==> src/rtl/encoder_a2_if.sv <==
// Serial message-in / codeword-out handshake bundle for encoder_a2.
// master = encoder side, slave = the source/sink environment around it.
interface encoder_a2_if;
    logic data_in;
    logic in_valid;
    logic in_flag;
    logic data_out;
    logic out_flag;
    logic out_ready;
    logic out_sof;

    modport master (
        input  data_in, in_valid, out_ready,
        output in_flag, data_out, out_flag, out_sof
    );

    modport slave (
        output data_in, in_valid, out_ready,
        input  in_flag, data_out, out_flag, out_sof
    );
endinterface

==> src/rtl/encoder_a2.sv <==
// Serial systematic cyclic (K,K+P) encoder: K message bits MSB first, then P
// parity bits (remainder of x^P*m(x) mod g(x)), one bit per output handshake.
module encoder_a2 #(
    parameter int unsigned     K     = 4,
    parameter int unsigned     P     = 3,
    parameter logic [P-1:0]    GPOLY = 3'b011
) (
    input  logic            clk,
    input  logic            rst_n,   // active-high asynchronous reset
    encoder_a2_if.master    bus
);

    localparam int unsigned MAX_CNT = (K > P) ? K : P;
    localparam int unsigned CNT_W   = $clog2(MAX_CNT) + 1;

    typedef enum logic [0:0] {
        ST_MSG = 1'b0,
        ST_PAR = 1'b1
    } state_e;

    state_e             state_q,    state_d;
    logic [CNT_W-1:0]   bit_cnt_q,  bit_cnt_d;
    logic [P-1:0]       r_q,        r_d;
    logic               data_out_q, data_out_d;
    logic               out_flag_q, out_flag_d;
    logic               out_sof_q,  out_sof_d;

    logic               slot_free_c;
    logic               in_flag_c;
    logic               fb_c;

    // State register
    always_ff @(posedge clk or posedge rst_n) begin
        if (rst_n) begin
            state_q    <= ST_MSG;
            bit_cnt_q  <= '0;
            r_q        <= '0;
            data_out_q <= 1'b0;
            out_flag_q <= 1'b0;
            out_sof_q  <= 1'b0;
        end else begin
            state_q    <= state_d;
            bit_cnt_q  <= bit_cnt_d;
            r_q        <= r_d;
            data_out_q <= data_out_d;
            out_flag_q <= out_flag_d;
            out_sof_q  <= out_sof_d;
        end
    end

    // Next-state: output slot refills only when empty or being drained
    always_comb begin
        state_d     = state_q;
        bit_cnt_d   = bit_cnt_q;
        r_d         = r_q;
        data_out_d  = data_out_q;
        out_flag_d  = out_flag_q;
        out_sof_d   = out_sof_q;
        slot_free_c = !out_flag_q || bus.out_ready;
        in_flag_c   = !rst_n && slot_free_c && (state_q == ST_MSG);
        fb_c        = bus.data_in ^ r_q[P-1];

        unique case (state_q)
            ST_MSG: begin
                if (bus.in_valid && in_flag_c) begin
                    data_out_d = bus.data_in;
                    out_flag_d = 1'b1;
                    out_sof_d  = (bit_cnt_q == '0);
                    r_d        = {r_q[P-2:0], 1'b0} ^ (fb_c ? GPOLY : P'(0));
                    if (bit_cnt_q == CNT_W'(K - 1)) begin
                        bit_cnt_d = '0;
                        state_d   = ST_PAR;
                    end else begin
                        bit_cnt_d = bit_cnt_q + CNT_W'(1);
                    end
                end else if (slot_free_c) begin
                    out_flag_d = 1'b0;
                    out_sof_d  = 1'b0;
                end
            end
            ST_PAR: begin
                if (slot_free_c) begin
                    data_out_d = r_q[P-1];
                    r_d        = r_q << 1;
                    out_flag_d = 1'b1;
                    out_sof_d  = 1'b0;
                    if (bit_cnt_q == CNT_W'(P - 1)) begin
                        bit_cnt_d = '0;
                        r_d       = '0;
                        state_d   = ST_MSG;
                    end else begin
                        bit_cnt_d = bit_cnt_q + CNT_W'(1);
                    end
                end
            end
            default: state_d = ST_MSG;
        endcase
    end

    assign bus.in_flag  = in_flag_c;
    assign bus.data_out = data_out_q;
    assign bus.out_flag = out_flag_q;
    assign bus.out_sof  = out_sof_q;

endmodule

==> src/flat_wrapper.sv <==
// flat-port wrapper written by rule: the top's interface ports become plain ports
module encoder_a2_flat 
#(
    parameter int unsigned     K     = 4,
    parameter int unsigned     P     = 3,
    parameter logic [P-1:0]    GPOLY = 3'b011
)
  (clk, rst_n, bus_data_in, bus_in_valid, bus_out_ready, bus_in_flag, bus_data_out, bus_out_flag, bus_out_sof);
  encoder_a2_if bus_i ();
  input  logic clk;
  input  logic rst_n;
  input wire logic [$bits(bus_i.data_in)-1:0] bus_data_in;
  input wire logic [$bits(bus_i.in_valid)-1:0] bus_in_valid;
  input wire logic [$bits(bus_i.out_ready)-1:0] bus_out_ready;
  output wire logic [$bits(bus_i.in_flag)-1:0] bus_in_flag;
  output wire logic [$bits(bus_i.data_out)-1:0] bus_data_out;
  output wire logic [$bits(bus_i.out_flag)-1:0] bus_out_flag;
  output wire logic [$bits(bus_i.out_sof)-1:0] bus_out_sof;
  assign bus_i.data_in = bus_data_in;
  assign bus_i.in_valid = bus_in_valid;
  assign bus_i.out_ready = bus_out_ready;
  assign bus_in_flag = bus_i.in_flag;
  assign bus_data_out = bus_i.data_out;
  assign bus_out_flag = bus_i.out_flag;
  assign bus_out_sof = bus_i.out_sof;
  encoder_a2 #(.K(K), .P(P), .GPOLY(GPOLY)) u_core (.clk(clk), .rst_n(rst_n), .bus(bus_i));
endmodule
==> config.mk <==
export PLATFORM = ihp-sg13g2
export DESIGN_NAME = encoder_a2_flat
export DESIGN_NICKNAME = d
export VERILOG_FILES = /design/src/rtl/encoder_a2_if.sv /design/src/rtl/encoder_a2.sv /design/src/flat_wrapper.sv
export SDC_FILE = /design/constraint.sdc
export NUM_CORES = 1
export LEC_CHECK = 0
export BUFFER_PORTS_ARGS = -buffer_cell sg13g2_buf_2
export CAP_MARGIN = 20
export CELL_PAD_IN_SITES_DETAIL_PLACEMENT = 1
export CELL_PAD_IN_SITES_GLOBAL_PLACEMENT = 2
export CORE_AREA = 20 20 83 86
export DETAILED_ROUTE_END_ITERATION = 10
export DIE_AREA = 0 0 103 106
export GPL_ROUTABILITY_DRIVEN = 0
export GPL_TIMING_DRIVEN = 1
export PLACE_DENSITY_LB_ADDON = 0.1
export SLEW_MARGIN = 20
export SYNTH_ARGS = -nofsm -noshare
export SYNTH_HDL_FRONTEND = slang
export SYNTH_SLANG_ARGS = --single-unit
==> constraint.sdc <==
create_clock -name clk -period 1 [get_ports clk]
set_input_delay 0.15 -clock clk [delete_from_list [all_inputs] [get_ports clk]]
set_output_delay 0.15 -clock clk [all_outputs]
set_load 0.03 [all_outputs]
==> results of run 1 <==
[worst paths after layout]
path / from / to / depth (start not counted)
max: u_core.state_q$_DFF_PP0_ / bus_in_flag / 3
min: bus_data_in / u_core.bus.data_out$_DFFE_PP0P_ / 3
max reg2reg: u_core.state_q$_DFF_PP0_ / u_core.r_q[1]$_DFFE_PP0P_ / 5
min reg2reg: u_core.bus.data_out$_DFFE_PP0P_ / u_core.bus.data_out$_DFFE_PP0P_ / 2
max in group asynchronous: rst_n / u_core.r_q[2]$_DFFE_PP0P_ / 3
min in group asynchronous: rst_n / u_core.bus.out_flag$_DFFE_PP0P_ / 2
[flip-flops by register name, indices dropped and copies added (netlist names)]
| signal | count |
|---|---|
| u_core.bus.out_sof | 1 |
| u_core.bus.data_out | 1 |
| u_core.r_q | 3 |
| u_core.state_q | 1 |
| u_core.bus.out_flag | 1 |
| u_core.bit_cnt_q | 3 |
[where the power goes]
part / internal [uW] / switching, uW
Combinational: 231 / 275
Clock: 59.8 / 84.2
Sequential: 772 / 86.7
Total: 1060 / 446
[cell usage in the layout (no fill, tap or decap), types with 2 or more instances in the layout]
cell type,netlist,final
nand2b_1,2,2
buf_1,0,4
nor2b_1,2,2
buf_2,0,11
buf_8,1,2
nand2_1,7,7
dfrbpq_1,10,10
inv_1,4,4
o21ai_1,9,9
nand3_1,3,3
a21oi_1,3,3
mux2_1,2,2
[stage by stage]
step | utilization | hold WS, ns
floorplan | - | 0.272
global placement | 0.276 | 0.289
detailed placement | 0.276 | 0.280
CTS | 0.283 | 0.222
global route | 0.285 | 0.227
finish | 0.285 | 0.221
[tightest hold or removal path, stage by stage]
cell and delay (ns):
buf_2 0.07, a21oi_1 0.08, o21ai_1 0.06
[final cells by class]
cell class	count	area, um2
repair buffers	14	149
fillers	287	2700
clock buffers	3	27.2
flip-flops and latches	10	490
multi-input cells	39	388
inverters	4	21.8
[kinds of logic (layout without fill, tap and decap cells)]
kind of cell	Yosys count	count (layout)	share of synthesized area
AO/OA/AOI/OAI	13	13	0.129
multiplexers	2	2	0.0390
XOR/XNOR	1	1	0.0156
flip-flops	10	10	0.526
buffers and inverters	6	21	0.0643
AND/OR/NAND/NOR	23	23	0.226
[metal layers]
metal,routed length [um],vias up
Metal1,-,225
Metal2,844,187
Metal3,870,0
Metal4,0,0
Metal5,0,-
[repair_timing]
action,4_1_cts,5_1_grt
setup endpoints to repair,0,2
gates resized for setup,0,1
hold endpoints to repair,0,0
hold buffers,0,0
setup buffers,0,0
==> run metrics, run 1 <==
Synth Instances=55; placed cells=67; final worst clock skew=0.00218 ns; clock sinks=10; Primary FF master, synth=dfrbpq_1; pin count of the biggest net entering global routing=9; PnR worst setup slack=0.0677 ns; Tmin final=0.932 ns; CP cell instances=buf_1, nor3_1, buf_2; Slew HR=0.887; worst min path class=input port to register; max_cap viols=0; power density over cell area=1400 nW/um2; top post-synthesis cells by count=dfrbpq_1 (10), o21ai_1 (9), nand2_1 (7); GRT Metal4 Usage=0; outcome=complete, no violations; Max Clk Rate=1070 MHz; warnings from Yosys=1; GRT Util Overall=0.0236; worst setup slack after placement=0.0244 ns; synthesized area per cell=16.9 um2; Metal3 usage=0.0418; Worst setup SP type=register; clk buf depth=2; Final Max Slew Viols=0; Hold Fails Final Rpt=0; crit end category=output pin; fin area=1080 um2; CP max stage delay=0.19 ns; die area=10900 um2; vias=412; CP Class=register to output pin; total chip power=1510 uW; Final ANT Viol Nets=0; grt peak-use layer=Metal2; fin cells=70; RSZ-0062 raised after global routing=false; critical path's slowest cell=dfrbpq_1; Metal2 Track Usage GR=0.0543; routed len/inst=24.5 um; Pre-Repair DR Iteration Count=4; die height=106 um; syn nets=60; IO buf count=8; Pleak=0.166 uW; setup TNS=0 ns; row cnt=16; initial antenna violation count=0; Seq cells post-synth=10; H-tree levels=1; Crit path arrival time=0.78 ns; Area growth syn-to-layout=15.6%; Tcrit/Tclk final=0.932; Cell variety after synth=21; post-DP HPWL=1.36 mm; Root Driver=buf_2; Crit path required time=0.85 ns; core area=3770 um2; number of global-route vias before repair=436; starting density of the core=0.247; CTS Buf Count=3; # setup viols final=0; via density per instance=5.89; clock-pin slew on the worst setup and hold paths=0.06 ns; reg2reg setup slack=0.14 ns; Die Wd=103 um; CP Buf/Inv Count=2; final net count=77; Clk Latency, worst-skew pair=0.16 ns; placed instance area=1040 um2; register area share after synthesis=0.526; total grt overflow=0; Post-Synthesis Cell Area=931 um2; VDD IR max=5.50 mV; Top Family by Delay on Critical Path=buffers and inverters; worst-path fanout max=8; CTS tree=done; Synth top area share=0.526; Remaining DRCs=0; max-fanout violation count=0; top cells by area, synth=dfrbpq_1 (53%), o21ai_1 (8.8%), nand2_1 (5.5%); First DRT Iteration DRCs=29; global-route wire length before repair=2.66 mm; Synth area leader=dfrbpq_1; Ant. Diodes=0; top-count cell post-synth=dfrbpq_1; DRT Wirelength=1.72 mm; share of layout cells above drive strength 1=0.243; Tap Cells=0; worst-margin pin slew=0.283 ns; io pins=9
Power figures use the tool's default switching activity.
==> run 2, diff against run 1 <==
Settings changed: PLACE_DENSITY set to 0.54, PLACE_DENSITY_LB_ADDON 0.1 to not set.
==> run 2 against run 1 <==
  * Cell count unchanged
  * Sequential share of layout area is 1.0 points higher
  * Critical path depth increased by 1
  * Global-route usage rose by 0.067 points
  * Worst setup slack gained 0.073 ns
==> run metrics, run 2 (synthesis results as in run 1) <==
Crit path required time=1.04 ns; Final ANT Viol Nets=0; reg2reg path depth=4; final net count=77; CTS Buf Count=3; reg2reg end=u_core.bit_cnt_q[1]$_DFFE_PP0P_; # setup viols final=0; number of global-route vias before repair=468; clock-pin slew on the worst setup and hold paths=0.06 ns; routed len/inst=23.3 um; placed instance area=1030 um2; First DRT Iteration DRCs=21; Ant. Diodes=0; Root Driver=buf_2; hold slack final=0.216 ns; H-tree levels=1; worst setup path endpoint=u_core.bit_cnt_q[1]$_DFFE_PP0P_; outcome=complete, no violations; Tmin final=0.859 ns; initial antenna violation count=0; Tcrit/Tclk final=0.859; worst min path class=input port to register; RSZ-0062 raised after global routing=false; Tap Cells=0; Area growth syn-to-layout=13.1%; max_cap viols=0; Pre-Repair DR Iteration Count=2; Max Clk Rate=1160 MHz; starting density of the core=0.247; worst-margin pin slew=0.193 ns; row cnt=16; worst-path fanout max=8; power density over cell area=1390 nW/um2; cts repair resizes=0; Remaining DRCs=0; largest registers=u_core.bit_cnt_q (3), u_core.r_q (3); pin count of the biggest net entering global routing=9; vias=410; Crit path arrival time=0.90 ns; reg2reg start=u_core.state_q$_DFF_PP0_; VDD IR max=3.08 mV; via density per instance=5.86; total grt overflow=0; die height=106 um; clk buf depth=2; Post CTS Setup Buffer Count=0; CTS tree=done; share of layout cells above drive strength 1=0.214; io pins=9; most frequent cells in the layout=buf_2 (11), dfrbpq_1 (10), o21ai_1 (9), nand2_1 (7), buf_1 (5); Slew HR=0.923; setup TNS=0 ns; most common cell after layout, fill and taps aside=buf_2; hold path start=bus_data_in; max-fanout violation count=0; Fill cells=287; final worst clock skew=0.00178 ns; Final Max Slew Viols=0; Clk Latency, worst-skew pair=0.16 ns; core area=3770 um2; Hold Fails Final Rpt=0; CP Class=register to register; post-DP HPWL=1.33 mm; clock sinks=10; GRT Util Overall=0.0243; die area=10900 um2; Worst Setup SP=u_core.state_q$_DFF_PP0_; Pleak=0.167 uW; IO buf count=8; DRT Wirelength=1.63 mm; fin area=1050 um2; Worst setup SP type=register; Die Wd=103 um; reg2reg setup slack=0.14 ns; Hold Buf Count CTS=0; global-route wire length before repair=2.75 mm; crit end category=register
run 2: cell count changes in the layout (fill, tap and decap cells not counted):
cell    change
buf_1       +1
buf_8       -1
nor3_1      +1
nor3_2      -1
run 2: cell type report:
| class | count | area, um2 | share of cell area |
|---|---|---|---|
| inverters | 4 | 21.8 | 0.0207 |
| clock buffers | 3 | 27.2 | 0.0259 |
| multi-input cells | 39 | 381 | 0.362 |
| repair buffers | 14 | 132 | 0.126 |
| flip-flops and latches | 10 | 490 | 0.466 |
run 2: per-layer routing:
layer   track usage  part of all wire  wire (um)  vias up
Metal3       0.0392              0.43        702        2
Metal5            0                 0          0        -
Metal4            0            0.0018          3        0
Metal1            -                 -          -      224
Metal2       0.0611              0.57        924      184
run 2: worst max-delay path: stages, from the launching register on:
cell,delay (ns)
dfrbpq_1,0.28
o21ai_1,0.11
buf_1,0.13
or2_2,0.15
o21ai_1,0.07
run 2: metrics by stage:
step	utilization	setup slack (ns)	std cells	total power [uW]
after floorplan	-	0.159	55	1230
after global placement	0.272	0.104	67	1350
after detailed placement	0.272	0.0900	67	1340
after CTS	0.279	0.119	70	1490
after global routing	0.279	0.0646	70	1560
final	0.279	0.141	70	1460
run 2: how the worst min path moves through the flow:
stage,cells after the start,to
finish,3,u_core.bus.data_out$_DFFE_PP0P_
global route,4,u_core.bus.out_sof$_DFF_PP0_
CTS,3,u_core.bus.data_out$_DFFE_PP0P_
detailed placement,2,u_core.bus.data_out$_DFFE_PP0P_
global placement,2,u_core.bus.data_out$_DFFE_PP0P_
floorplan,2,u_core.r_q[0]$_DFFE_PP0P_
run 2: power breakdown:
group	switching (uW)	total, uW	internal (uW)
clock network	78.1	138	59.6
registers	107	880	773
logic	235	443	208
total	421	1460	1040
==> run 3, diff against run 2 <==
==> constraint.sdc (replaced) <==
create_clock -name clk -period 1 [get_ports clk]
set_input_delay 0.2 -clock clk [delete_from_list [all_inputs] [get_ports clk]]
set_output_delay 0.2 -clock clk [all_outputs]
set_load 0.03 [all_outputs]
==> run 3 against run 2 <==
  * Sequential power about the same
  * Clock skew is 0.0035 ns higher
  * Die area is the same
  * Combinational power increased by 2%
  * Global-route usage fell by 0.14 points
  * Clock power hardly changed
  * Clock-buffer cell count stayed put
  * Flip-flop and latch count stayed put
  * Wire length shrank 1.6%
  * Hold slack gained 0.053 ns
  * Register-to-register slack barely moved
  * Largest power group unchanged
==> run metrics, run 3 (synthesis results as in run 1) <==
core area=3770 um2; Pleak=0.168 uW; io pins=9; Worst Hold End=u_core.bus.data_out$_DFFE_PP0P_; reg2reg setup slack=0.13 ns; Flop pwr share=0.598; worst-margin pin slew=0.172 ns; RSZ-0062 raised after global routing=false; Die Wd=103 um; Tap Cells=0; reg2reg start=u_core.state_q$_DFF_PP0_; post-DP HPWL=1.31 mm; combinational share of power=0.307; Area growth syn-to-layout=13.1%; Tcrit/Tclk final=0.878; initial antenna violation count=0; switching part of the total=0.292; number of global-route vias before repair=442; Crit path arrival time=0.68 ns; max_cap viols=0; VDD IR max=4.12 mV; worst setup slack after placement=0.0441 ns; reg2reg path depth=3; Hold Buf Count CTS=0; routed len/inst=22.9 um; global-route wire length before repair=2.66 mm; hold path start=bus_data_in; starting density of the core=0.247; most frequent cells in the layout=buf_2 (11), dfrbpq_1 (10), o21ai_1 (9), nand2_1 (7), buf_1 (5); clock-pin slew on the worst setup and hold paths=0.06 ns; max-fanout violation count=0; Clk Latency, worst-skew pair=0.16 ns; vias=409; row cnt=16; Pre-Repair DR Iteration Count=2; IO buf count=8; clk buf depth=2; Hold Crit Depth=3; worst min path class=input port to register; CP Class=register to output pin; via density per instance=5.84; die height=106 um; largest registers=u_core.bit_cnt_q (3), u_core.r_q (3); Remaining DRCs=0; First DRT Iteration DRCs=21; Post CTS Setup Buffer Count=0; GRT Util Overall=0.0228; CTS tree=done; most common cell after layout, fill and taps aside=buf_2; Final Max Slew Viols=0; die area=10900 um2; fin util=0.279; PnR worst setup slack=0.122 ns; Slew HR=0.931; Hold Fails Final Rpt=0; cts repair resizes=0; Int Pwr=1040 uW; Worst setup SP type=register; DRT Wirelength=1.60 mm; # setup viols final=0; pin count of the biggest net entering global routing=8; clock sinks=10; outcome=complete, no violations; Root Driver=buf_2; share of layout cells above drive strength 1=0.214; crit end category=output pin; hold slack final=0.269 ns; CTS Buf Count=3; total grt overflow=0; final worst clock skew=0.00525 ns; P_sw=429 uW; clock share of power=0.096; final net count=77; Tmin final=0.878 ns; worst-path fanout max=3; Crit path required time=0.80 ns; Ant. Diodes=0; H-tree levels=1; power density over cell area=1400 nW/um2; reg2reg end=u_core.r_q[1]$_DFFE_PP0P_; Max Clk Rate=1140 MHz; setup TNS=0 ns; Final ANT Viol Nets=0
run 3: cell counts in the layout (fill, tap and decap cells not counted):
No cell type changed its count.
run 3: power by group through the flow:
stage / combinational (uW) / clock (uW) / sequential, uW
finish: 450 / 141 / 878
global route: 501 / 159 / 897
CTS: 459 / 146 / 880
detailed placement: 458 / 0 / 888
global placement: 456 / 0 / 896
floorplan: 342 / 0 / 887
run 3: critical path, cell delays in order (launching register included):
cell      delay, ns
dfrbpq_1       0.22
nor2b_1        0.14
nor3_1         0.05
buf_2          0.12
run 3: cell type report:
type,count,area (um2)
clock buffer,3,27.2
fill,283,2720
inverter,4,21.8
multi-input combinational,39,381
sequential,10,490
timing repair buffer,14,132
run 3: through the flow:
step / total power [uW] / area [um2] / std cells
detailed placement: 1350 / 1030 / 67
floorplan: 1230 / 931 / 55
CTS: 1480 / 1050 / 70
global placement: 1350 / 1030 / 67
finish: 1470 / 1050 / 70
global route: 1560 / 1050 / 70
run 3: worst max-delay path by stage:
stage                                               start                         endpoint  slack, ns
after global placement                       bus_in_valid  u_core.bit_cnt_q[1]$_DFFE_PP0P_       0.08
after global routing      u_core.bus.out_flag$_DFFE_PP0P_                      bus_in_flag       0.04
final                     u_core.bus.out_flag$_DFFE_PP0P_                      bus_in_flag       0.12
after floorplan           u_core.bus.out_flag$_DFFE_PP0P_                      bus_in_flag       0.14
after detailed placement                     bus_in_valid        u_core.r_q[1]$_DFFE_PP0P_       0.04
after CTS                 u_core.bus.out_flag$_DFFE_PP0P_                      bus_in_flag       0.11
run 3: layer usage:
metal   global-route usage  wire length (um)  vias up
Metal1                   -                 -      224
Metal2              0.0584               920      183
Metal3              0.0362               681        2
Metal4                   0                 3        0
Metal5                   0                 0        -
